==> src/rtl/mips_bus_mailbox.sv <==
// CPU data-bus mailbox: TX FIFO filled by CPU writes and drained by a stream,
// RX FIFO filled by a stream and popped by CPU reads, with programmable wait states.
module mips_bus_mailbox #(
  parameter logic [31:0] BASE_ADDR   = 32'h4000_0000,
  parameter int unsigned DEPTH       = 8,
  parameter int unsigned WAIT_CYCLES = 0
) (
  input  logic        clk,
  input  logic        reset,
  input  logic [31:0] address,
  input  logic        read,
  input  logic        write,
  output logic        waitrequest,
  input  logic [31:0] writedata,
  input  logic [3:0]  byteenable,
  output logic [31:0] readdata,
  output logic        out_valid,
  input  logic        out_ready,
  output logic [31:0] out_data,
  input  logic        in_valid,
  output logic        in_ready,
  input  logic [31:0] in_data
);

  localparam int unsigned AW = $clog2(DEPTH);
  localparam int unsigned CW = AW + 1;
  localparam logic [31:0] WAIT_LOAD = (WAIT_CYCLES > 0) ? 32'(WAIT_CYCLES - 1) : '0;

  typedef enum logic {S_IDLE, S_WAIT} state_t;

  state_t         state_q, state_d;
  logic [31:0]    cnt_q, cnt_d;
  logic           req, done;

  logic [31:0]    tx_mem_q [DEPTH];
  logic [31:0]    tx_mem_d [DEPTH];
  logic [31:0]    rx_mem_q [DEPTH];
  logic [31:0]    rx_mem_d [DEPTH];
  logic [AW-1:0]  tx_wr_q, tx_wr_d, tx_rd_q, tx_rd_d;
  logic [AW-1:0]  rx_wr_q, rx_wr_d, rx_rd_q, rx_rd_d;
  logic [CW-1:0]  tx_cnt_q, tx_cnt_d, rx_cnt_q, rx_cnt_d;
  logic           ovf_q, ovf_d, unf_q, unf_d;

  logic           hit;
  logic [1:0]     offset;
  logic           tx_empty, tx_full, rx_empty, rx_full;
  logic           cpu_push, cpu_pop, clear;
  logic           tx_push, tx_pop, rx_push, rx_pop;
  logic [31:0]    be_mask, status;
  logic           unused_bits;

  // Wait-state sequencer: holds waitrequest for WAIT_CYCLES cycles, then completes.
  always_comb begin
    state_d     = state_q;
    cnt_d       = cnt_q;
    waitrequest = 1'b0;
    done        = 1'b0;
    req         = read ^ write;
    unique case (state_q)
      S_IDLE: begin
        if (req) begin
          if (WAIT_CYCLES == 0) begin
            done = 1'b1;
          end else begin
            waitrequest = 1'b1;
            cnt_d       = WAIT_LOAD;
            state_d     = S_WAIT;
          end
        end
      end
      S_WAIT: begin
        if (!req) begin
          state_d = S_IDLE;
        end else if (cnt_q != '0) begin
          waitrequest = 1'b1;
          cnt_d       = cnt_q - 32'd1;
        end else begin
          done    = 1'b1;
          state_d = S_IDLE;
        end
      end
      default: state_d = S_IDLE;
    endcase
  end

  // Address decode, FIFO handshakes, STATUS assembly and bus/stream outputs.
  always_comb begin
    hit         = (address[31:4] == BASE_ADDR[31:4]);
    offset      = address[3:2];
    unused_bits = ^address[1:0];
    tx_empty    = (tx_cnt_q == '0);
    tx_full     = (tx_cnt_q == CW'(DEPTH));
    rx_empty    = (rx_cnt_q == '0);
    rx_full     = (rx_cnt_q == CW'(DEPTH));
    cpu_push    = done & write & hit & (offset == 2'd0);
    cpu_pop     = done & read  & hit & (offset == 2'd0);
    clear       = done & write & hit & (offset == 2'd2) & byteenable[0] & writedata[0];
    tx_push     = cpu_push & ~tx_full;
    tx_pop      = ~tx_empty & out_ready;
    rx_push     = in_valid & ~rx_full;
    rx_pop      = cpu_pop & ~rx_empty;
    be_mask     = {{8{byteenable[3]}}, {8{byteenable[2]}}, {8{byteenable[1]}}, {8{byteenable[0]}}};
    status      = {8'h00, 8'(tx_cnt_q), 8'(rx_cnt_q), 4'h0, unf_q, ovf_q, tx_full, rx_empty};
    readdata    = '0;
    if (done && read && hit) begin
      unique case (offset)
        2'd0:    readdata = rx_empty ? '0 : rx_mem_q[rx_rd_q];
        2'd1:    readdata = status;
        default: readdata = '0;
      endcase
    end
    out_valid = ~tx_empty;
    out_data  = tx_empty ? '0 : tx_mem_q[tx_rd_q];
    in_ready  = ~rx_full;
  end

  // FIFO next state; a CONTROL clear overrides every same-cycle push and pop.
  always_comb begin
    tx_mem_d = tx_mem_q;
    rx_mem_d = rx_mem_q;
    tx_wr_d  = tx_wr_q;
    tx_rd_d  = tx_rd_q;
    rx_wr_d  = rx_wr_q;
    rx_rd_d  = rx_rd_q;
    if (tx_push) begin
      tx_mem_d[tx_wr_q] = writedata & be_mask;
      tx_wr_d           = tx_wr_q + AW'(1);
    end
    if (tx_pop)  tx_rd_d = tx_rd_q + AW'(1);
    if (rx_push) begin
      rx_mem_d[rx_wr_q] = in_data;
      rx_wr_d           = rx_wr_q + AW'(1);
    end
    if (rx_pop)  rx_rd_d = rx_rd_q + AW'(1);
    tx_cnt_d = tx_cnt_q + CW'(tx_push) - CW'(tx_pop);
    rx_cnt_d = rx_cnt_q + CW'(rx_push) - CW'(rx_pop);
    ovf_d    = ovf_q | (cpu_push & tx_full);
    unf_d    = unf_q | (cpu_pop & rx_empty);
    if (clear) begin
      tx_wr_d  = '0;
      tx_rd_d  = '0;
      rx_wr_d  = '0;
      rx_rd_d  = '0;
      tx_cnt_d = '0;
      rx_cnt_d = '0;
      ovf_d    = 1'b0;
      unf_d    = 1'b0;
    end
  end

  // Control state register with synchronous active-low reset.
  always_ff @(posedge clk) begin
    if (!reset) begin
      state_q  <= S_IDLE;
      cnt_q    <= '0;
      tx_wr_q  <= '0;
      tx_rd_q  <= '0;
      rx_wr_q  <= '0;
      rx_rd_q  <= '0;
      tx_cnt_q <= '0;
      rx_cnt_q <= '0;
      ovf_q    <= 1'b0;
      unf_q    <= 1'b0;
    end else begin
      state_q  <= state_d;
      cnt_q    <= cnt_d;
      tx_wr_q  <= tx_wr_d;
      tx_rd_q  <= tx_rd_d;
      rx_wr_q  <= rx_wr_d;
      rx_rd_q  <= rx_rd_d;
      tx_cnt_q <= tx_cnt_d;
      rx_cnt_q <= rx_cnt_d;
      ovf_q    <= ovf_d;
      unf_q    <= unf_d;
    end
  end

  // FIFO storage; contents are don't-care while the matching count is zero.
  always_ff @(posedge clk) begin
    tx_mem_q <= tx_mem_d;
    rx_mem_q <= rx_mem_d;
  end

endmodule

==> config.mk <==
export PLATFORM = ihp-sg13g2
export DESIGN_NAME = mips_bus_mailbox
export DESIGN_NICKNAME = d
export VERILOG_FILES = /design/src/rtl/mips_bus_mailbox.sv
export SDC_FILE = /design/constraint.sdc
export NUM_CORES = 1
export LEC_CHECK = 0
export ABC_AREA = 1
export BUFFER_PORTS_ARGS = -buffer_cell sg13g2_buf_2
export CORE_MARGIN = 25
export CORE_UTILIZATION = 49
export DETAILED_ROUTE_END_ITERATION = 16
export PLACE_DENSITY_LB_ADDON = 0.08
export SYNTH_ARGS = -nofsm -noshare
export SYNTH_HDL_FRONTEND = slang
export SYNTH_SLANG_ARGS = --single-unit
==> constraint.sdc <==
create_clock -name clk -period 4.8 [get_ports clk]
set_input_delay 0.48 -clock clk [delete_from_list [all_inputs] [get_ports clk]]
set_output_delay 0.48 -clock clk [all_outputs]
set_load 0.01 [all_outputs]
==> impl_results.md, run 1 <==
* Hold WC Path Type: flip-flop to flip-flop
* Worst Path Required at 4320 ps
* CTS tree: done
* Fill count at 5124
* Chip height at ~360 um
* Num rows at 82
* Initial core utilization at roughly 50%
* Critical setup path kind: input port to output pin
* # hold bufs at CTS at 0
* Sequential-to-total area share from yosys stat at approximately 57%
* Tot GR Track Use at 9.775%
* Final min period at 3321 ps
* Diode count at 0
* CTS sink cnt at 567
* XOR/XNOR Fraction of Synth Area at 0.2988%
* Dpl ws at roughly 1500 ps
* Avg Cell Area, Syn at 16.19 um^2
* Startpoint types: input port
* Root Buffer: buf_16
* Crit share post-route at 69.19%
* Worst Setup Slack, final at 1479 ps
* Fmax at 301.1 MHz
* First-pass GRT wire length at between 150000 and 200000 um
* Fin nets at 3956
* PwrDens at 223.2 nW/um^2
* Relative slew slack at 64.79%
* Worst setup path endpoint: readdata[27]
* Post-DP Area at 54130 um^2
* Compound-Gate Fraction of Synth Area at 15.80%
* Global route overflow at 0
* Average wire per standard cell at between 20 and 30 um
* Area share of the largest cell type after synthesis at approximately 57%
* # IOs at 173
* RSZ-0062 raised after global routing: no
* Initial drt markers at about 1000
* First-pass detailed-route iteration total at 4
* Max-cap violations at 0
* Crit path arrival time at 2840 ps
* Vias in the first global route at between 20000 and 25000
* Tapcells at 0
* TNS Setup at 0 ps
* Main combinational cell family by area after synthesis: simple AND/OR/NAND/NOR gates
* Status: finished, violations left
* Synth Flop Type: dfrbpq_1
* GP Congestion at 0.5452
* CP Launch Point: address[12]
* Port bufs at 170
* Library cells used by synthesis at 34
* R2R depth at 13
* DR vias at roughly 22000
* Horiz. Die Dim at 364.9 um
* CORE AREA at 97450 um^2
* Share of cells above drive strength 1 at under 10%
* Synth Cell Area at 48580 um^2
* Worst Setup End Kind: output pin
* Leading area contributor after synthesis: dfrbpq_1
* DRC errors left at 0
* Mux cell area share after synthesis at 0%
* #FFs+latches synth at around 570
* Detailed Route WL at between 100000 and 150000 um
* Leak Pwr at 2.747 uW
* Max-fanout violation count at 1
* Critical Path Fanout Max at 8
* Final setup fails at 0
* Resized cells post-CTS at 0
* Simple-gate portion of the synthesized area at 20.69%
* Htree depth at 4
* Synth top area cells: dfrbpq_1, o21ai_1, nand2_1, nand3_1, a21oi_1
* Area added between synthesis and finish at 20.49%
* Insertion delay to the later sink of the worst-skew pair at roughly 340 ps
* Final Skew at between 15 and 20 ps
* Cells after synthesis at 3001
* Synth warn at 1
* DP Wirelength at slightly below 80000 um
* Worst-path clk slew at 20 ps
* Hold Fails Final Rpt at 0
* Initial antenna violation count at 0
* Final ANT Viol Nets at 0
* Largest net degree at the start of global routing at 17
* Vias per cell at 5.766
* Final Max Slew Viols at 0
* Post-layout util at 60.07%
* R2r setup slk at 2110 ps
* Clock Tree Buf Depth at 3
* Die ar. at approximately 130000 um^2
* Reg-to-reg endpoint: tx_mem_q[13]
* Worst VDD drop at slightly below 10000 uV
* Post-CTS Setup Bufs at 0
* Failing checks: max-fanout violations
* Final Instance Area at 58540 um^2
* Total CTS buffers at 88
* Measured slew at the worst slew-check pin at 882.9 ps
* R2R Path Start: cnt_q[0]
-- worst min-delay path by stage --
stage	startpoint	end	slack [ps]	depth (start not counted)
5_1_grt	in_data[1]	rx_mem_q[193]	250	3
3_3_place_gp	cnt_q[31]	cnt_q[31]	270	2
6_report	cnt_q[31]	cnt_q[31]	280	2
4_1_cts	in_data[2]	rx_mem_q[194]	250	3
3_5_place_dp	cnt_q[31]	cnt_q[31]	270	2
2_1_floorplan	cnt_q[31]	cnt_q[31]	260	2
-- stage by stage --
stage | instances | hold slack [ps] | total power, uW
after CTS | 3858 | 245.8 | 13100
final | 3858 | 279.1 | 13060
after global placement | 3760 | 270.3 | 8672
after floorplan | 3567 | 255.3 | 8264
after global routing | 3858 | 249.6 | 13480
after detailed placement | 3760 | 271.4 | 8721
-- report_power, final --
part	switching, uW	internal, uW	total (uW)
logic	807	492	1300
registers	188	7200	7380
clock network	1450	2930	4380
-- layout by cell type (no fill, tap or decap), types with 97 or more instances in the layout --
cell type / count
dfrbpq_1: 567
tiehi: 567
nand2_1: 557
o21ai_1: 467
buf_1: 285
nand3_1: 219
a21oi_1: 211
nand2b_1: 187
buf_2: 170
nor2_1: 155
inv_1: 134
buf_16: 97
-- final cells by class --
cell class	instances	area, um^2	area share, %
multi-input cells	2034	17880	30.54
clock inverters	1	5.443	0.009298
tie cells	567	4115	7.030
repair buffers	455	3611	6.168
flip-flops and latches	567	27780	47.45
clock buffers	97	4400	7.516
inverters	137	756.6	1.292
-- cells by family (layout without fill, tap and decap cells) --
kind of cell / Yosys count / in the layout
flip-flops: 567 / 567
buffers and inverters: 399 / 690
AO/OA/AOI/OAI: 799 / 799
XOR/XNOR: 10 / 10
AND/OR/NAND/NOR: 1225 / 1225
other: 1 / 567
-- sequential cells by signal (all words and copies together) (netlist names), 3 cells and up --
register	cells
rx_cnt_q	4
tx_mem_q	256
tx_cnt_q	4
rx_rd_q	3
cnt_q	32
tx_wr_q	3
rx_mem_q	256
rx_wr_q	3
tx_rd_q	3
-- Yosys cell counts, types with 2 or more instances --
cell type,number
nor2b_2,2
nor3_1,19
o21ai_1,467
nor2_2,8
nor2b_1,14
inv_1,133
nand4_1,7
and3_1,35
nand2_2,5
a221oi_1,56
nand3b_1,3
a21oi_2,2
nand3_1,219
dfrbpq_1,567
or2_1,2
buf_1,171
buf_2,74
a22oi_1,63
xor2_1,2
xnor2_1,8
nand2b_1,187
nand2_1,557
nor2_1,155
nor4_1,6
inv_2,3
and2_1,2
a21oi_1,211
buf_4,16
nor4_2,2
-- worst max-delay path: stages --
cell and delay, ps:
buf_2 70, nor2_1 70, nand3_1 110, nor2_1 80, nand3_1 80, nor4_1 490
and3_1 260, inv_1 150, nor3_1 140, inv_1 230, buf_1 230, buf_1 200
a221oi_1 140, buf_2 130
-- routing by layer --
layer | track usage (%) | vias up | wire length (um)
Metal3 | 16.49 | 352 | 46440
Metal4 | 0.08867 | 0 | 1988
Metal1 | - | 11670 | -
Metal2 | 23.13 | 10220 | 52480
Metal5 | 0 | - | 0
(Power assumes the default switching activity.)
==> run 2, diff against run 1 <==
clock period = 2.95 ns   (was 4.8 ns; I/O delays follow)
==> run 2 against run 1 <==
  * The flow still finishes with violations (max-fanout violations)
  * Count of clock-buffer cells in the layout stayed put
  * Critical path depth down 2
  * Final cell count up 0.70%
  * Register-to-register slack got worse by 1500 ps
  * Combinational power up 63%
  * Via count is essentially flat
  * Die area is the same
  * Clock skew shrank 4.4 ps
  * Hold slack got worse by 150 ps
  * Non-clock buffer count is 27 higher
  * Global-route usage is 0.060 points higher
  * Cell area is 0.39% higher
  * Critical endpoint is now readdata[4]
  * Largest cell class unchanged
  * Largest power group unchanged
==> impl_results.md, run 2 (synthesized netlist as in run 1, its figures left out) <==
* Hold Fails Final Rpt at 0 (unchanged)
* Die ar. at 133100 um^2 (unchanged)
* # IOs at 173 (unchanged)
* CP cell instances: nor2_2 -> nand3_1 -> nor3_2 -> nand2_2 -> nand2_2 -> and3_1 -> inv_1 -> nor3_1 -> inv_1 -> buf_1 -> a221oi_1 -> buf_2
* Logic gate share of total power at 10.0% (about the same)
* Total CTS buffers at 88 (unchanged)
* Detailed Route WL at 100200 um (-0.68%)
* Critical Path Fanout Max at 7 (-1)
* Worst VDD drop at 16070 uV (+62%)
* DR vias at 22230 (-0.085%)
* Num rows at 82 (unchanged)
* Post-layout util at 60.31% (+0.24 points)
* Post-CTS Setup Bufs at 0 (unchanged)
* RSZ-0062 raised after global routing: no
* Htree depth at 4 (unchanged)
* Share of cells above drive strength 1 at 7.851% (+0.28 points)
* Average wire per standard cell at 25.80 um (-1.4%)
* Most frequent cells in the layout: dfrbpq_1, tiehi, nand2_1
* Clock power share at 33.4% (about the same)
* Failing checks: max-fanout violations
* Largest delay share family, worst path: simple AND/OR/NAND/NOR gates
* Final setup fails at 0 (unchanged)
* Clock Tree Buf Depth at 3 (unchanged)
* PwrDens at 361.3 nW/um^2 (+62%)
* Worst Setup End Kind: output pin
* Worst-path clk slew at 20 ps (about the same)
* Switching Share at 18.59% (-0.095 points)
* DP Wirelength at 76760 um (-0.33%)
* First-pass detailed-route iteration total at 4 (unchanged)
* Chip height at 364.9 um (unchanged)
* Tapcells at 0 (unchanged)
* Largest net degree at the start of global routing at 17 (unchanged)
* Critical setup path kind: flip-flop to output pin
* Vias in the first global route at 23170 (+1.4%)
* Global route overflow at 0 (unchanged)
* Startpoint types: flip-flop
* Worst path slowest cell: buf_1
* Leak Pwr at 2.717 uW (-1.1%)
* Max-cap violations at 0 (unchanged)
* CTS tree: done
* Worst Path Buf+Inv at 4 (-2)
* Area added between synthesis and finish at 20.97%
* Measured slew at the worst slew-check pin at 782.3 ps (-100.5 ps)
* Final Max Slew Viols at 0 (unchanged)
* Initial antenna violation count at 0 (unchanged)
* Final min period at between 2000 and 3000 ps
* Tot GR Track Use at 9.835% (+0.060 points)
* Vias per cell at 5.721 (-0.78%)
* Switching power at 3947 uW (+62%)
* Flop pwr share at 56.6% (about the same)
* Status: finished, violations left
* Crit path arrival time at 2290 ps (-550 ps)
* CTS sink cnt at 567 (unchanged)
* Int Pwr at 17290 uW (+63%)
* First-pass GRT wire length at 156300 um (+0.30%)
* Port bufs at 170 (unchanged)
* Top flop regs: rx_mem_q: 256 flops, tx_mem_q: 256 flops, cnt_q: 32 flops
* Initial drt markers at 1028 (+4.0%)
* DRC errors left at 0 (unchanged)
* Final Skew at 13.51 ps (-4.403 ps)
* Initial core utilization at 49.85% (unchanged)
* TNS Setup at 0 ps (unchanged)
* Max stage delay on crit path at 230 ps (-260 ps)
* Root Buffer: buf_16
* Final ANT Viol Nets at 0 (unchanged)
* Worst Path Required at 2650 ps (-1670 ps)
* Hold WC Path Type: input port to flip-flop
* GP Congestion at 0.5451 (about the same)
* Crit share post-route at approximately 90%
* Horiz. Die Dim at 364.9 um (unchanged)
* Diode count at 0 (unchanged)
* CORE AREA at 97450 um^2 (unchanged)
* Fmax at roughly 390 MHz
* Max-fanout violation count at 1 (unchanged)
* Relative slew slack at 68.80% (+4.0 points)
* Fin nets at 3983 (+0.68%)
* Insertion delay to the later sink of the worst-skew pair at 340 ps (about the same)
run 2: layer usage:
layer	wire [um]	GRT usage (%)
Metal2	51750	23.00
Metal4	1801	0.1362
Metal3	46660	16.78
Metal5	0	0
run 2: power groups by stage:
stage | registers, uW | clock network, uW | logic (uW)
after floorplan | 12000 | 0 | 1470
after global placement | 12100 | 0 | 2040
after detailed placement | 12100 | 0 | 2090
after CTS | 12000 | 7170 | 2110
after global routing | 12100 | 7450 | 2400
final | 12000 | 7100 | 2120
run 2: final cells by class:
type	instances	area (um^2)
Fill cell	5176	38680
Sequential cell	567	27780
Multi-Input combinational cell	2034	17880
Clock buffer	97	4400
Tie cell	567	4115
Timing Repair Buffer	482	3841
Inverter	137	756.6
Clock inverter	1	5.443
run 2: through the flow:
step	setup WS (ps)	hold WS, ps	cell area, um^2	power (uW)	cells
floorplan	1321	255.3	52690	13450	3567
global placement	459.0	269.5	54360	14100	3787
detailed placement	411.3	272.3	54360	14190	3787
CTS	199.2	65.67	58770	21310	3885
global route	33.34	52.12	58770	21930	3885
finish	362.1	127.1	58770	21240	3885
run 2: path summary, 6_finish.rpt:
kind / from / end / slack, ps / cells after the start
hold reg to reg: cnt_q[31] / cnt_q[31] / 280 / 2
setup reg to reg: rx_cnt_q[1] / rx_mem_q[180] / 580 / 10
hold / removal: in_data[14] / rx_mem_q[238] / 130 / 3
setup / recovery: cnt_q[0] / readdata[4] / 360 / 12
run 2: timing repair:
item,4_1_cts,5_1_grt
hold endpoints to repair,0,0
setup endpoints to repair,0,1
hold buffers,0,0
gates resized for setup,0,1
run 2: worst reg2reg max path, delay by kind of cell, from the launching register on:
family	cells	stage delay (ps)
AND/OR/NAND/NOR	5	1100
flip-flops	1	250
buffers and inverters	4	820
AO/OA/AOI/OAI	1	80
==> run 3, diff against run 2 <==
GPL_TIMING_DRIVEN = 0   (was unset)
==> run 3 against run 2 <==
  * The run still ends with max-fanout violations unresolved
  * Core utilization increased by 1.4 points
  * Largest cell class unchanged
  * Count of clock-buffer cells in the layout stayed put
  * Cell area up 2.4%
  * Non-clock buffer count is 156 higher
==> impl_results.md, run 3 (synthesized netlist as in run 1, its figures left out) <==
* Fill count at 5075 (-2.0%)
* Max-cap violations at 0 (unchanged)
* Routed length on Metal4 at 8284 um (+360%)
* Final Max Slew Viols at 0 (unchanged)
* Final setup fails at 0 (unchanged)
* Port bufs at 166 (-2.4%)
* Worst Path Buf+Inv at 6 (+2)
* DRC errors left at 0 (unchanged)
* Worst VDD drop at 13480 uV (-16%)
* Chip height at 364.9 um (unchanged)
* Share of cells above drive strength 1 at 9.750% (+1.9 points)
* Root Buffer: buf_16
* Max-fanout violation count at 1 (unchanged)
* Insertion delay to the later sink of the worst-skew pair at 340 ps (about the same)
* Fin nets at 4139 (+3.9%)
* RSZ-0062 raised after global routing: yes
* Vias in the first global route at 24610 (+6.2%)
* Tot GR Track Use at 12.75% (+2.9 points)
* Leak Pwr at 2.657 uW (-2.2%)
* Num rows at 82 (unchanged)
* Hold slack at 127.7 ps (+0.6430 ps)
* # hold bufs at CTS at 0 (unchanged)
* Startpoint types: input port
* Metal3 wire len at 58700 um (+26%)
* Initial drt markers at 1763 (+71%)
* Detailed Route WL at 131800 um (+32%)
* CTS sink cnt at 567 (unchanged)
* Final Skew at 10.87 ps (-2.637 ps)
* Horiz. Die Dim at 364.9 um (unchanged)
* Most frequent cells in the layout: dfrbpq_1, tiehi, nand2_1
* Failing checks: max-fanout violations
* Max stage delay on crit path at 470 ps (+240 ps)
* Top flop regs: rx_mem_q: 256 flops, tx_mem_q: 256 flops, cnt_q: 32 flops
* Measured slew at the worst slew-check pin at 585.9 ps (-196.4 ps)
* Hold Path Sink: rx_mem_q[198]
* R2R depth at 12 (+2)
* GP Congestion at 0.5409 (-0.77%)
* Relative slew slack at 76.63% (+7.8 points)
* Diode count at 0 (unchanged)
* CORE AREA at 97450 um^2 (unchanged)
* R2r setup slk at 420 ps (-160 ps)
* Crit path arrival time at 2540 ps (+250 ps)
* R2R Path Start: rx_cnt_q[2]
* Final min period at 2835 ps (+247.1 ps)
* Worst Path Required at 2650 ps (about the same)
* First-pass GRT wire length at 192400 um (+23%)
* Clock Tree Buf Depth at 3 (unchanged)
* Total CTS buffers at 88 (unchanged)
* Largest net degree at the start of global routing at 17 (unchanged)
* Post-CTS Setup Bufs at 0 (unchanged)
* Final ANT Viol Nets at 0 (unchanged)
* Htree depth at 4 (unchanged)
* Metal2 Wirelength at 64310 um (+24%)
* Reg-to-reg endpoint: rx_mem_q[234]
* Tapcells at 0 (unchanged)
* WHS Path Cells at 3 (unchanged)
* DR vias at 24600 (+11%)
* Initial antenna violation count at 0 (unchanged)
* Status: finished, violations left
* Worst Setup End Kind: output pin
* Initial core utilization at 49.85% (unchanged)
* CP cell instances: buf_2 -> nor2_1 -> nand2_1 -> nor2_1 -> nand3_1 -> nor4_1 -> and3_1 -> inv_1 -> nor3_1 -> inv_1 -> buf_1 -> buf_4 -> a221oi_1 -> buf_2
* Post-layout util at 61.75% (+1.4 points)
* Min-delay src: in_data[6]
* Critical Path Fanout Max at 8 (+1)
* PwrDens at 358.5 nW/um^2 (-0.79%)
* Vias per cell at 6.087 (+6.4%)
* Worst-path clk slew at 20 ps (about the same)
* Fmax at 352.7 MHz (-8.7%)
* First-pass detailed-route iteration total at 6 (+2)
* Largest delay share family, worst path: simple AND/OR/NAND/NOR gates
* Average wire per standard cell at 32.61 um (+26%)
* Hold WC Path Type: input port to flip-flop
* # IOs at 173 (unchanged)
* Worst path slowest cell: nor4_1
* Global route overflow at 0 (unchanged)
* Hold Fails Final Rpt at 0 (unchanged)
* CTS tree: done
* Die ar. at 133100 um^2 (unchanged)
* DP Wirelength at 104200 um (+36%)
* Critical setup path kind: input port to output pin
* Crit share post-route at 96.10% (+8.4 points)
* Area added between synthesis and finish at 23.86%
==> run 3: cell types whose count changed in the layout (fill, tap and decap cells not counted), sizes merged <==
cell and delta:
buf +156
==> run 3: worst max path at each step <==
stage | startpoint | end | slack (ps) | depth (start not counted)
after global routing | rx_rd_q[0] | readdata[31] | -110 | 10
after global placement | address[15] | readdata[31] | 120 | 13
after floorplan | address[15] | readdata[25] | 1320 | 11
after CTS | rx_rd_q[0] | readdata[31] | 30 | 10
final | address[25] | readdata[31] | 110 | 14
after detailed placement | rx_rd_q[1] | readdata[31] | -70 | 12
==> run 3: layout make-up <==
class	count	area (um^2)	area share, %
plain buffers	262	2168	3.603
clock buffers	97	4400	7.312
multi-input cells	2034	17880	29.71
inverters	137	756.6	1.257
flip-flops and latches	567	27780	46.16
clock inverters	1	5.443	0.009045
tie cells	567	4115	6.838
repair buffers	376	3079	5.117
==> run 3: what timing repair did <==
action,CTS,global route
pin swaps,1,0
endpoints found under the setup margin,10,9
gates resized for setup,15,4
==> run 3: per-stage QoR <==
stage,setup slack [ps],instances,TNS (ps),power [uW],cell area (um^2)
after floorplan,1321,3567,0,13450,52690
after global placement,115.3,3733,0,14220,54200
after detailed placement,-70.95,3943,-70.95,14410,55720
after CTS,33.27,4041,0,21550,60170
after global routing,-108.2,4041,-108.2,22200,60180
final,115.0,4041,0,21570,60180
==> run 3: report_power, final <==
group          switching [uW]  internal [uW]
sequential                285          11700
combinational            1540            853
clock                    2410           4770
total                    4240          17300
==> run 3: worst register-to-register path, stage by stage (launching register included) <==
cell	delay, ps
dfrbpq_1	160
buf_1	160
inv_1	90
nand4_1	120
nand2_1	270
inv_1	200
nand2_1	120
nor3_1	100
buf_2	120
buf_1	300
buf_2	210
buf_1	360
a21oi_1	160
==> run 3: per-layer routing <==
metal,GRT usage (%),up-vias,share of wire (%)
Metal1,-,12080,-
Metal2,30.30,11530,49
Metal3,20.67,960,45
Metal4,0.9469,35,6.3
Metal5,0.07687,-,0.38
